## src/rtl/instr_encoder_loader.sv

```systemverilog
// ============================================================================
// Module  : instr_encoder_loader
// Brief   : Packs RV32I load/R/store/branch fields into 32-bit words and writes
//           them sequentially into an instruction-memory preload port.
// Revision: 1.0 - initial release
// ============================================================================
`default_nettype none

module instr_encoder_loader #(
  parameter int DEPTH = 64,
  parameter int AW    = 6
) (
  input  logic          clk,
  input  logic          rst,
  input  logic          clear_i,
  input  logic          cmd_valid_i,
  output logic          cmd_ready_o,
  input  logic [1:0]    cmd_type_i,
  input  logic [4:0]    rd_i,
  input  logic [4:0]    rs1_i,
  input  logic [4:0]    rs2_i,
  input  logic [2:0]    funct3_i,
  input  logic [6:0]    funct7_i,
  input  logic [12:0]   imm_i,
  output logic          imem_we_o,
  output logic [AW-1:0] imem_addr_o,
  output logic [31:0]   imem_wdata_o,
  output logic [AW:0]   count_o,
  output logic          full_o,
  output logic          err_o
);

  localparam logic [6:0]  OP_LOAD   = 7'b0000011;
  localparam logic [6:0]  OP_R      = 7'b0110011;
  localparam logic [6:0]  OP_STORE  = 7'b0100011;
  localparam logic [6:0]  OP_BRANCH = 7'b1100011;
  localparam logic [AW:0] FULL_CNT  = DEPTH[AW:0];

  typedef enum logic [0:0] {
    S_IDLE  = 1'b0,
    S_WRITE = 1'b1
  } state_t;

  state_t        state_q;
  logic [AW:0]   count_q;
  logic [AW:0]   count_inc;
  logic          full_q;
  logic          we_q;
  logic [AW-1:0] addr_q;
  logic [31:0]   wdata_q;
  logic          err_q;
  logic [31:0]   enc_d;
  logic          illegal_d;
  logic          accept;

  // Load/store immediates must fit in 12 signed bits; branch offsets must be even.
  always_comb begin
    enc_d     = 32'h0;
    illegal_d = 1'b0;
    case (cmd_type_i)
      2'b00: begin
        enc_d     = {imm_i[11:0], rs1_i, funct3_i, rd_i, OP_LOAD};
        illegal_d = imm_i[12] ^ imm_i[11];
      end
      2'b01: begin
        enc_d     = {funct7_i, rs2_i, rs1_i, funct3_i, rd_i, OP_R};
      end
      2'b10: begin
        enc_d     = {imm_i[11:5], rs2_i, rs1_i, funct3_i, imm_i[4:0], OP_STORE};
        illegal_d = imm_i[12] ^ imm_i[11];
      end
      default: begin
        enc_d     = {imm_i[12], imm_i[10:5], rs2_i, rs1_i, funct3_i,
                     imm_i[4:1], imm_i[11], OP_BRANCH};
        illegal_d = imm_i[0];
      end
    endcase
  end

  assign cmd_ready_o = (state_q == S_IDLE) && !full_q && !clear_i;
  assign accept      = cmd_valid_i && cmd_ready_o;
  assign count_inc   = count_q + 1'b1;

  always_ff @(posedge clk) begin
    if (rst) begin
      state_q <= S_IDLE;
      count_q <= '0;
      full_q  <= 1'b0;
      we_q    <= 1'b0;
      addr_q  <= '0;
      wdata_q <= 32'h0;
      err_q   <= 1'b0;
    end else if (clear_i) begin
      // A write already on the port this cycle completes; only the pointer restarts.
      state_q <= S_IDLE;
      count_q <= '0;
      full_q  <= 1'b0;
      we_q    <= 1'b0;
      err_q   <= 1'b0;
    end else begin
      err_q <= 1'b0;
      case (state_q)
        S_IDLE: begin
          if (accept) begin
            if (illegal_d) begin
              err_q <= 1'b1;
            end else begin
              we_q    <= 1'b1;
              addr_q  <= count_q[AW-1:0];
              wdata_q <= enc_d;
              state_q <= S_WRITE;
            end
          end
        end
        S_WRITE: begin
          we_q    <= 1'b0;
          count_q <= count_inc;
          full_q  <= (count_inc == FULL_CNT);
          state_q <= S_IDLE;
        end
        default: begin
          state_q <= S_IDLE;
          we_q    <= 1'b0;
        end
      endcase
    end
  end

  assign imem_we_o    = we_q;
  assign imem_addr_o  = addr_q;
  assign imem_wdata_o = wdata_q;
  assign count_o      = count_q;
  assign full_o       = full_q;
  assign err_o        = err_q;

endmodule

`default_nettype wire

```

## config.mk

```make
export PLATFORM = asap7
export DESIGN_NAME = instr_encoder_loader
export DESIGN_NICKNAME = d
export VERILOG_FILES = /design/src/rtl/instr_encoder_loader.sv
export SDC_FILE = /design/constraint.sdc
export NUM_CORES = 1
export LEC_CHECK = 0
export ABC_AREA = 1
export BUFFER_PORTS_ARGS = -buffer_cell BUFx2_ASAP7_75t_R
export CORE_MARGIN = 1
export CORE_UTILIZATION = 44
export CORNER = BC
export CTS_CLUSTER_DIAMETER = 10
export CTS_CLUSTER_SIZE = 20
export DETAILED_ROUTE_END_ITERATION = 10
export PLACE_DENSITY = 0.79
export SKIP_CTS_REPAIR_TIMING = 1
export SLEW_MARGIN = 40
export SYNTH_ARGS = -nofsm -noshare
export SYNTH_HDL_FRONTEND = slang
export SYNTH_SLANG_ARGS = --single-unit
```

## constraint.sdc

```tcl
# times in ps, capacitances in fF
create_clock -name clk -period 185 [get_ports clk]
set_input_delay 18.5 -clock clk [delete_from_list [all_inputs] [get_ports clk]]
set_output_delay 18.5 -clock clk [all_outputs]
set_load 0.5 [all_outputs]
```

Yosys cells after proc, flatten, opt, wreduce, memory -nomap -nowiden
Cells that the tools add are included.
Word-level totals
  bits in registers: 49
  logic and storage cells: 38
Cells by class
  $add $sub $neg: 1
  equality and inequality tests: 5
  multiplexer cells: 9
  bitwise operators: 5
  reductions and logical operators: 11
Operators with widths (number)
  one-hot mux 32 bit (3 select lines): 1
  adder 7 x 1 -> 7 bit (second input constant): 1
  equality test 7 bit (second input constant): 1
  one-hot mux 1 bit (2 select lines): 3
  2-to-1 mux 1 bit: 5
  inequality test 2 bit (second input constant): 2
  inverter 1 bit: 4
  AND reduction 4 bit: 1
  OR reduction 2 bit: 2
  OR reduction 4 bit: 1
  logical AND 1 bit: 3
  equality test 2 x 1 -> 1 bit (second input constant): 1
  equality test 2 bit (second input constant): 1
  logical NOT 1 bit: 2
  logical NOT 2 bit: 1
  AND reduction 2 bit: 1
  bitwise XOR 1 bit: 1

Longest topological paths before layout
Gate-level depths: netlist of run 1.
  depth after elaboration: 6
  mapped depth: 9

Worst setup path after synthesis of run 1
No wires, ideal clock.
  path kind: reg2reg
  start: register state_q
  end: register wdata_q[4], in the netlist imem_wdata_o[4]
  arrival: 173.0 ps
  required time: 173.4 ps
  path slack: 0.3 ps
  stages on the path, launching flop included: 8
  buffers on the path: 1
  cell sequence: DFFHQNx1 NAND2x2 NOR2x2 NAND2x2 NOR2x2 BUFx12f NAND2x2 AOI21x1
On the way
  cells in the longest elaborated chain, start to end: 5
RTL lines
  start, declared: RTL line 44  | state_t state_q;
  start signal, assigned: RTL line 86  | state_q <= S_IDLE;
  start signal, assigned: RTL line 95  | state_q <= S_IDLE;
  start signal, assigned: RTL line 111  | state_q <= S_WRITE;
  inverter 1 bit (no line)
  logical AND 1 bit (2 in a row): RTL line 80  | assign cmd_ready_o = (state_q == S_IDLE) && !full_q && !clear_i;
  named net cmd_ready_o: RTL line 17  | output logic cmd_ready_o,
  logical AND 1 bit: RTL line 81  | assign accept = cmd_valid_i && cmd_ready_o;
  AND reduction 4 bit (no line)
  end signal, assigned: RTL line 110  | wdata_q <= enc_d;
  end, declared: RTL line 50  | logic [31:0] wdata_q;
The timed path passes the listed nets, and every way through them passes these cells.
A chain may end at the register's enable or synchronous reset.

Worst setup path after layout of run 1
  start: register state_q
  end: register wdata_q[18], in the netlist imem_wdata_o[18]
On the way
  cells in the longest elaborated chain, start to end: 5
RTL lines (RTL line)
  inverter 1 bit (no line) (*)
  logical AND 1 bit (2 in a row): 80
  logical AND 1 bit: 81
  AND reduction 4 bit (no line) (*)
Mark *: on every way between the ends. The rest lies on a longest branch, timed or not.

==> summary.txt, run 1 <==
CTS
  • Sink Count: 46
  • Htree depth: 2
  • Clk slew on worst S/H paths: 29 ps
  • CTS max path bufs: 2
  • Clk Latency, worst-skew pair: 41 ps
  • Root buf cell: BUFx2
  • CTS tree: built
  • CTS Buf Count: 5

Floorplan
  • Die Area: 131 um2
  • Initial Utilization: 0.457
  • Core ar.: 86.3 um2
  • Die H: 11.5 um
  • Boundary Pins: 93
  • Std cell rows: 34
  • Die W: 11.5 um

Routing
  • Routed wire per std cell: 1.49 um
  • Via count: 2,766
  • Antenna Nets Post-Route: 0
  • Drt via density: 5.74
  • First-pass iteration count of the detailed router: 4
  • 1st-iter DRT viols: 32
  • Total Wirelength: 717 um
  • # DRC: 0

STA
  • Final Cycle Share: 0.935
  • Final number of setup-violating endpoints: 0
  • Min Tclk post-route: 173 ps
  • Max-slew violation count: 0
  • Final hold violation count: 0
  • Unrepaired setup endpoints after global routing: false
  • Final WS setup: 12.0 ps
  • Worst slew margin: 0.532
  • Setup TNS: 0 ps
  • Worst slew pin tran: 150 ps
  • Final worst clock skew: 4.11 ps
  • Fmax: 5780 MHz

Worst setup path
  • R2r startpoint: state_q
  • CP Buf/Inv Count: 2
  • CP arrival: 215 ps
  • Flop2flop setup slack: 12 ps
  • Crit Path Class: reg -> reg
  • Worst Reg-to-Reg Cells: 8
  • Critical-path top delay cell: DFFHQNx1
  • Critical Path Fanout Max: 12
  • Crit-path max cell delay: 47 ps
  • Critical Path, Cell by Cell: NAND2x2, NOR2x2, NAND2x2, NOR2x2, BUFx3, NAND2x1, AOI21x1, BUFx2
  • FF-to-FF End: imem_wdata_o[18]
  • Worst path top cell family by delay: simple AND/OR/NAND/NOR gates
  • CP endpoint kind: register
  • Required time worst endpoint: 227 ps
  • CP Launch Type: register

Synth
  • Mapped Cells: 313
  • Mapped cell area: 39.4 um2
  • Synthesis Warnings: 1
  • #FFs+latches synth: 46
  • Average cell area after synthesis: 0.126 um2
  • Register area share after synthesis: 0.340
  • Synth cell types: 24

Place
  • GPL Wtd Cong: 0.527
  • HPWL after detailed placement: 581 um
  • Place WS: 16.3 ps
  • Port Buf Inserts: 90

Finish
  • Layout cell share with drive strength beyond 1: 0.423
  • Commonest non-fill, non-tap cell in the layout: BUFx2
  • Synth-to-Final Area Change: 22.7%
  • Fin nets: 458
  • Commonest non-fill, non-tap cells in the layout: BUFx2 (109), INVx1 (54), OAI21x1 (51)
  • Antenna diodes: 0

Power and ir drop
  • Power per cell area: 15,100 nW/um2
  • Leakage power: 30.6 nW
  • VDD IR max: 4140 uV

Global route
  • First-pass GRT wire length: 1210 um
  • Total GRT Usage: 0.0686
  • Vias in the first global route: 2,789
  • Gr ovfl total: 0
  • Largest net degree at the start of global routing: 34

Flow run
  • Max Cap Violations: 0

Worst hold path
  • HP Class: in -> reg
  • HP Start: rs1_i[3]
  • Hold Path End: imem_wdata_o[18]
  • WHS Path Cells: 4

Outcome
  • Run status: complete, no violations
## sequential cells by signal (all words and copies together) (netlist names)
name          cells
count_o           7
err_o             1
full_o            1
imem_addr_o       6
imem_wdata_o     29
imem_we_o         1
state_q           1
## worst reg2reg max path: stages (launching register included)
cell      delay (ps)
DFFHQNx1          47
NAND2x2           15
NOR2x2            12
NAND2x2           14
NOR2x2            14
BUFx3             33
NAND2x1           19
AOI21x1            8
BUFx2             14
## cell families (layout without fill, tap and decap cells)
kind of cell,after synthesis,count (layout),share of synthesized area
AO/OA/AOI/OAI,96,96,0.279
flip-flops,46,46,0.340
AND/OR/NAND/NOR,88,88,0.252
buffers and inverters,82,182,0.128
other,1,2,0.00111
## cell usage after synthesis, drive strengths merged
cell type | n | share of area
NOR2 | 6 | 0.016
AND4 | 1 | 0.0026
AND3 | 3 | 0.0067
TIELO | 1 | 0.0011
AOI21 | 35 | 0.10
NAND2 | 60 | 0.18
BUF | 21 | 0.057
OA21 | 2 | 0.0052
OR2 | 1 | 0.0022
DFFHQN | 46 | 0.34
NAND3 | 6 | 0.024
AND2 | 11 | 0.024
AO21 | 6 | 0.013
OA211 | 2 | 0.0059
INV | 61 | 0.071
OAI21 | 51 | 0.15
## report_power, final
part / switching (mW) / total (mW) / internal [mW]
registers: 0.00322 / 0.391 / 0.388
clock network: 0.114 / 0.164 / 0.0506
logic: 0.108 / 0.176 / 0.0682
total: 0.225 / 0.732 / 0.507
## layout make-up
class | count | area (um2)
clock buffer | 7 | 0.510
multi-input combinational | 184 | 21.0
sequential | 46 | 13.4
timing repair buffer | 114 | 8.66
inverter | 61 | 2.80
tie | 2 | 0.0875
tap | 68 | 1.98
fill | 506 | 37.8
## metrics by stage
| stage | hold WS (ps) | utilization | power, mW | instances | instance area [um2] |
|---|---|---|---|---|---|
| finish | 3.23 | 0.561 | 0.732 | 482 | 48.4 |
| global route | 1.65 | 0.561 | 0.754 | 482 | 48.4 |
| CTS | -15.7 | 0.551 | 0.732 | 470 | 47.5 |
| detailed placement | 30.3 | 0.545 | 0.579 | 463 | 47.0 |
| global placement | 29.7 | 0.545 | 0.578 | 463 | 47.0 |
| floorplan | 19.2 | - | 0.537 | 314 | 39.5 |
## per-layer routing
layer	track usage	wire, um
M2	0.138	262
M3	0.136	344
M4	0.0352	68
M5	0.0271	42
M6	0	0
M7	0	0
## worst max-delay path by stage
stage                 start                to  cells after the start
global route        state_q  imem_wdata_o[18]                      8
finish              state_q  imem_wdata_o[18]                      8
floorplan           state_q   imem_wdata_o[4]                      7
global placement    state_q  imem_wdata_o[17]                      7
CTS                 state_q  imem_wdata_o[17]                      7
detailed placement  state_q  imem_wdata_o[17]                      7
Note: power is estimated with default switching activity, not from simulation.
==> run 2: changes to the inputs <==
--- a/config.mk
+++ b/config.mk
@@ -13,9 +13,10 @@
 export CTS_CLUSTER_DIAMETER = 10
 export CTS_CLUSTER_SIZE = 20
 export DETAILED_ROUTE_END_ITERATION = 10
-export PLACE_DENSITY = 0.79
+export PLACE_DENSITY = 0.77
 export SKIP_CTS_REPAIR_TIMING = 1
 export SLEW_MARGIN = 40
 export SYNTH_ARGS = -nofsm -noshare
 export SYNTH_HDL_FRONTEND = slang
 export SYNTH_SLANG_ARGS = --single-unit
+export TNS_END_PERCENT = 50
==> constraint.sdc (replaced) <==
# times in ps, capacitances in fF
create_clock -name clk -period 200 [get_ports clk]
set_input_delay 10 -clock clk [delete_from_list [all_inputs] [get_ports clk]]
set_output_delay 10 -clock clk [all_outputs]
set_load 0.5 [all_outputs]
==> run 2 against run 1 <==
First-iteration DRC count rose to 2.8 times the previous value; critical path depth unchanged; hold slack lost 1.9 ps; total power grew 0.97%; design area increased by 5.4%; highest routed layer unchanged.
==> summary.txt, run 2 (synthesis gave the netlist of run 1 again) <==
Outcome
  • Run status: complete, no violations

Worst setup path
  • Critical Path Fanout Max: 15
  • CP Launch Type: register
  • CP arrival: 215 ps
  • Crit Path Class: reg -> reg
  • Required time worst endpoint: 237 ps
  • R2r startpoint: full_o
  • Flop2flop setup slack: 22 ps
  • Crit-path max cell delay: 50 ps
  • CP endpoint kind: register
  • Critical path startpoint: full_o
  • Critical-path top delay cell: DFFHQNx1
  • Critical Path, Cell by Cell: NAND2x2, NOR2x2, NAND2x2, NOR2x2, BUFx3, NAND2x1, AOI21x1, BUFx2

CTS
  • Clk Latency, worst-skew pair: 42 ps
  • CTS max path bufs: 2
  • CTS Buf Count: 5
  • CTS tree: built
  • Clk slew on worst S/H paths: 33 ps
  • Htree depth: 2
  • Root buf cell: BUFx2
  • Sink Count: 46

Routing
  • Routed wire per std cell: 1.49 um
  • First-pass iteration count of the detailed router: 3
  • Total Wirelength: 768 um
  • Via count: 2,956
  • Drt via density: 5.73
  • Antenna Nets Post-Route: 0
  • M3 WL: 385 um
  • # DRC: 0
  • M2 WL: 270 um
  • M4 WL: 75 um
  • 1st-iter DRT viols: 88

Finish
  • Synth-to-Final Area Change: 29.4%
  • Util after Layout: 0.591
  • Finished Layout Cells: 516
  • Layout cell share with drive strength beyond 1: 0.467
  • Antenna diodes: 0
  • Fin nets: 491
  • Commonest non-fill, non-tap cells in the layout: BUFx2 (145), INVx1 (54), OAI21x1 (51)
  • Commonest non-fill, non-tap cell in the layout: BUFx2
  • Max FFs per register: 29

STA
  • Unrepaired setup endpoints after global routing: false
  • Setup TNS: 0 ps
  • Final Cycle Share: 0.888
  • Worst slew margin: 0.664
  • Hold WS: 1.28 ps
  • Final WS setup: 22.4 ps
  • Max-slew violation count: 0
  • Min Tclk post-route: 178 ps
  • Final worst clock skew: 4.35 ps
  • Worst slew pin tran: 108 ps
  • Final number of setup-violating endpoints: 0
  • Final hold violation count: 0
  • Fmax: 5630 MHz

Power and ir drop
  • Clock power share: 0.268
  • Sw Share: 0.306
  • Combinational share of power: 0.242
  • VDD IR max: 4450 uV
  • Seq pwr share: 0.490
  • Switching power total: 226 uW
  • Internal power: 513 uW
  • Leakage power: 32.2 nW
  • Power per cell area: 14,500 nW/um2

Global route
  • First-pass GRT wire length: 1230 um
  • Gr ovfl total: 0
  • Largest net degree at the start of global routing: 36
  • Total GRT Usage: 0.0703
  • Vias in the first global route: 2,852

Floorplan
  • Std cell rows: 34
  • Die H: 11.5 um
  • Boundary Pins: 93
  • Initial Utilization: 0.457
  • Core ar.: 86.3 um2
  • Die W: 11.5 um
  • Die Area: 131 um2

Worst hold path
  • HP Class: in -> reg
  • HP Start: imm_i[0]

Place
  • HPWL after detailed placement: 573 um
  • Place WS: 30.5 ps
  • Port Buf Inserts: 90
  • GPL Wtd Cong: 0.521
  • Dpl cells: 459

Flow run
  • Max Cap Violations: 0
-- run 2: power by group through the flow --
stage | clock (mW) | combinational, mW | sequential (mW)
after CTS | 0.200 | 0.158 | 0.362
after global routing | 0.210 | 0.188 | 0.363
after detailed placement | 0 | 0.158 | 0.376
final | 0.198 | 0.179 | 0.362
after floorplan | 0 | 0.121 | 0.376
after global placement | 0 | 0.156 | 0.376
-- run 2: stage by stage --
step | area [um2] | power [mW]
4_1_cts | 47.4 | 0.720
5_1_grt | 51.0 | 0.761
3_5_place_dp | 46.7 | 0.533
6_report | 51.0 | 0.739
2_1_floorplan | 39.5 | 0.497
3_3_place_gp | 46.7 | 0.532
-- run 2: path summary, 6_finish.rpt --
path                      end  cells past startpoint
min          imem_wdata_o[20]                      5
max reg2reg  imem_wdata_o[17]                      8
min reg2reg    imem_addr_o[3]                      3
max          imem_wdata_o[17]                      8
-- run 2: cell type report --
| class | instances | area (um2) |
|---|---|---|
| Clock buffer | 7 | 0.671 |
| Clock inverter | 1 | 0.102 |
| Fill cell | 467 | 35.2 |
| Inverter | 61 | 2.80 |
| Multi-Input combinational cell | 184 | 21.0 |
| Sequential cell | 46 | 13.4 |
| Tap cell | 68 | 1.98 |
| Tie cell | 2 | 0.0875 |
| Timing Repair Buffer | 147 | 11.0 |
-- run 2: critical path: cells and delay by family, from the launching register on --
kind                   cells  cell delay [ps]
and+or+nand+nor            5               55
DFF                        1               50
buffers and inverters      2               52
AOI/OAI and AO/OA          1               11
-- run 2: metal layers --
| layer | track usage | vias up | share of wire |
|---|---|---|---|
| M7 | 0 | - | 0 |
| M6 | 0 | 0 | 0 |
| M5 | 0.0236 | 0 | 0.048 |
| M4 | 0.0343 | 49 | 0.098 |
| M3 | 0.140 | 156 | 0.50 |
| M2 | 0.145 | 1521 | 0.35 |
| M1 | - | 1230 | - |
==> run 3: changes to the inputs <==
--- a/config.mk
+++ b/config.mk
@@ -7,15 +7,17 @@
 export LEC_CHECK = 0
 export ABC_AREA = 1
 export BUFFER_PORTS_ARGS = -buffer_cell BUFx2_ASAP7_75t_R
+export CELL_PAD_IN_SITES_DETAIL_PLACEMENT = 0
+export CELL_PAD_IN_SITES_GLOBAL_PLACEMENT = 1
 export CORE_MARGIN = 1
-export CORE_UTILIZATION = 44
+export CORE_UTILIZATION = 43
 export CORNER = BC
 export CTS_CLUSTER_DIAMETER = 10
 export CTS_CLUSTER_SIZE = 20
 export DETAILED_ROUTE_END_ITERATION = 10
-export PLACE_DENSITY = 0.77
+export PLACE_DENSITY = 0.93
 export SKIP_CTS_REPAIR_TIMING = 1
-export SLEW_MARGIN = 40
+export SLEW_MARGIN = 10
 export SYNTH_ARGS = -nofsm -noshare
 export SYNTH_HDL_FRONTEND = slang
 export SYNTH_SLANG_ARGS = --single-unit
==> run 3 against run 2 <==
Maximum frequency fell by 0.88%; hold slack improved by 0.84 ps; highest routed layer unchanged; setup slack worse by 1.6 ps; via count fell by 1.4%; critical endpoint unchanged.
==> summary.txt, run 3 (synthesis gave the netlist of run 1 again) <==
Place
  • HPWL after detailed placement: 577 um
  • Place WS: 28.4 ps
  • Cell Area, Placed: 47.0 um2
  • GPL Wtd Cong: 0.520
  • Dpl cells: 462
  • Port Buf Inserts: 90

STA
  • Final hold violation count: 0
  • Max-slew violation count: 0
  • Worst slew pin tran: 107 ps
  • Unrepaired setup endpoints after global routing: false
  • Final number of setup-violating endpoints: 0
  • Min Tclk post-route: 179 ps
  • Final Cycle Share: 0.896
  • Final WS setup: 20.8 ps
  • Worst slew margin: 0.666
  • Final worst clock skew: 4.40 ps
  • Fmax: 5580 MHz
  • Setup TNS: 0 ps

Worst setup path
  • CP Buf/Inv Count: 2
  • Critical Path, Cell by Cell: NAND2x2, NOR2x2, NAND2x2, NOR2x2, BUFx6f, NAND2x1, AOI21x1, BUFx2
  • CP arrival: 213 ps
  • Worst path top cell family by delay: simple AND/OR/NAND/NOR gates
  • CP Launch Type: register
  • Critical-path top delay cell: DFFHQNx1
  • CP endpoint kind: register
  • Critical Path Fanout Max: 8
  • Crit-path max cell delay: 50 ps
  • Crit Path Class: reg -> reg
  • Required time worst endpoint: 234 ps

Finish
  • Synth-to-Final Area Change: 31.6%
  • Finished Layout Cells: 521
  • Layout cell share with drive strength beyond 1: 0.470
  • Final std cell area, no fill: 51.9 um2
  • Antenna diodes: 0
  • Fin nets: 494
  • Commonest non-fill, non-tap cell in the layout: BUFx2
  • Commonest non-fill, non-tap cells in the layout: BUFx2 (146), INVx1 (54), OAI21x1 (51)
  • Max FFs per register: 29

Routing
  • 1st-iter DRT viols: 48
  • Routed wire per std cell: 1.45 um
  • Drt via density: 5.60
  • Antenna Nets Post-Route: 0
  • # DRC: 0
  • Total Wirelength: 756 um
  • First-pass iteration count of the detailed router: 3
  • Via count: 2,916

CTS
  • Clk slew on worst S/H paths: 34 ps
  • CTS tree: built
  • Clk Latency, worst-skew pair: 42 ps
  • Sink Count: 46
  • Htree depth: 2
  • CTS max path bufs: 2
  • CTS Buf Count: 5
  • Root buf cell: BUFx2

Floorplan
  • Initial Utilization: 0.439
  • Core ar.: 89.8 um2
  • Std cell rows: 35
  • Die W: 11.6 um
  • Boundary Pins: 93
  • Die H: 11.6 um
  • Die Area: 134 um2

Global route
  • Largest net degree at the start of global routing: 36
  • Total GRT Usage: 0.0681
  • First-pass GRT wire length: 1200 um
  • Vias in the first global route: 2,640
  • Gr ovfl total: 0

Power and ir drop
  • Switching power total: 230 uW
  • Sw Share: 0.286
  • Internal power: 576 uW
  • Leakage power: 33.1 nW
  • Combinational share of power: 0.226
  • VDD IR max: 6570 uV
  • Clock power share: 0.325
  • Power per cell area: 15,500 nW/um2
  • Seq pwr share: 0.449

Flow run
  • Max Cap Violations: 0

Outcome
  • Run status: complete, no violations

Worst hold path
  • HP Class: in -> reg
run 3: stage by stage:
step                utilization  hold WS, ps  power (mW)
floorplan                     -         10.7       0.497
global placement          0.524         27.6       0.534
detailed placement        0.524         27.7       0.536
CTS                       0.537        -21.5       0.789
global route              0.578        0.912       0.830
finish                    0.578         2.12       0.807
run 3: cell type report:
cell class / instances / area, um2
fillers: 493 / 37.9
multi-input cells: 184 / 21.0
flip-flops and latches: 46 / 13.4
repair buffers: 150 / 11.5
inverters: 61 / 2.80
well taps: 70 / 2.04
clock buffers: 7 / 1.04
clock inverters: 1 / 0.102
tie cells: 2 / 0.0875
run 3: layer usage:
layer | part of all wire | GRT usage | wire length, um | vias to the layer above
M2 | 0.35 | 0.137 | 268 | 1489
M6 | 0 | 0 | 0 | 0
M4 | 0.085 | 0.0363 | 64 | 55
M5 | 0.060 | 0.0265 | 45 | 0
M7 | 0 | 0 | 0 | -
M1 | - | - | - | 1236
M3 | 0.50 | 0.134 | 378 | 136
run 3: final timing paths:
check                                startpoint                to  slack, ps  depth (start not counted)
worst max-delay path                     full_o  imem_wdata_o[17]         21                          8
worst min-delay path                    clear_i        count_o[5]          2                          4
worst min register to register  imem_wdata_o[4]   imem_wdata_o[4]         45                          3
worst max register to register           full_o  imem_wdata_o[17]         21                          8
run 3: worst register-to-register path, delay by kind of cell, from the launching register on:
kind	cells	stage delay [ps]
buffers and inverters	2	40
AOI/OAI and AO/OA	1	10
and+or+nand+nor	5	72
DFF	1	50
run 3: power by group through the flow:
stage / logic [mW] / clock network (mW) / registers (mW)
floorplan: 0.121 / 0 / 0.376
global placement: 0.159 / 0 / 0.376
detailed placement: 0.160 / 0 / 0.376
CTS: 0.160 / 0.266 / 0.362
global route: 0.191 / 0.276 / 0.363
finish: 0.182 / 0.262 / 0.362
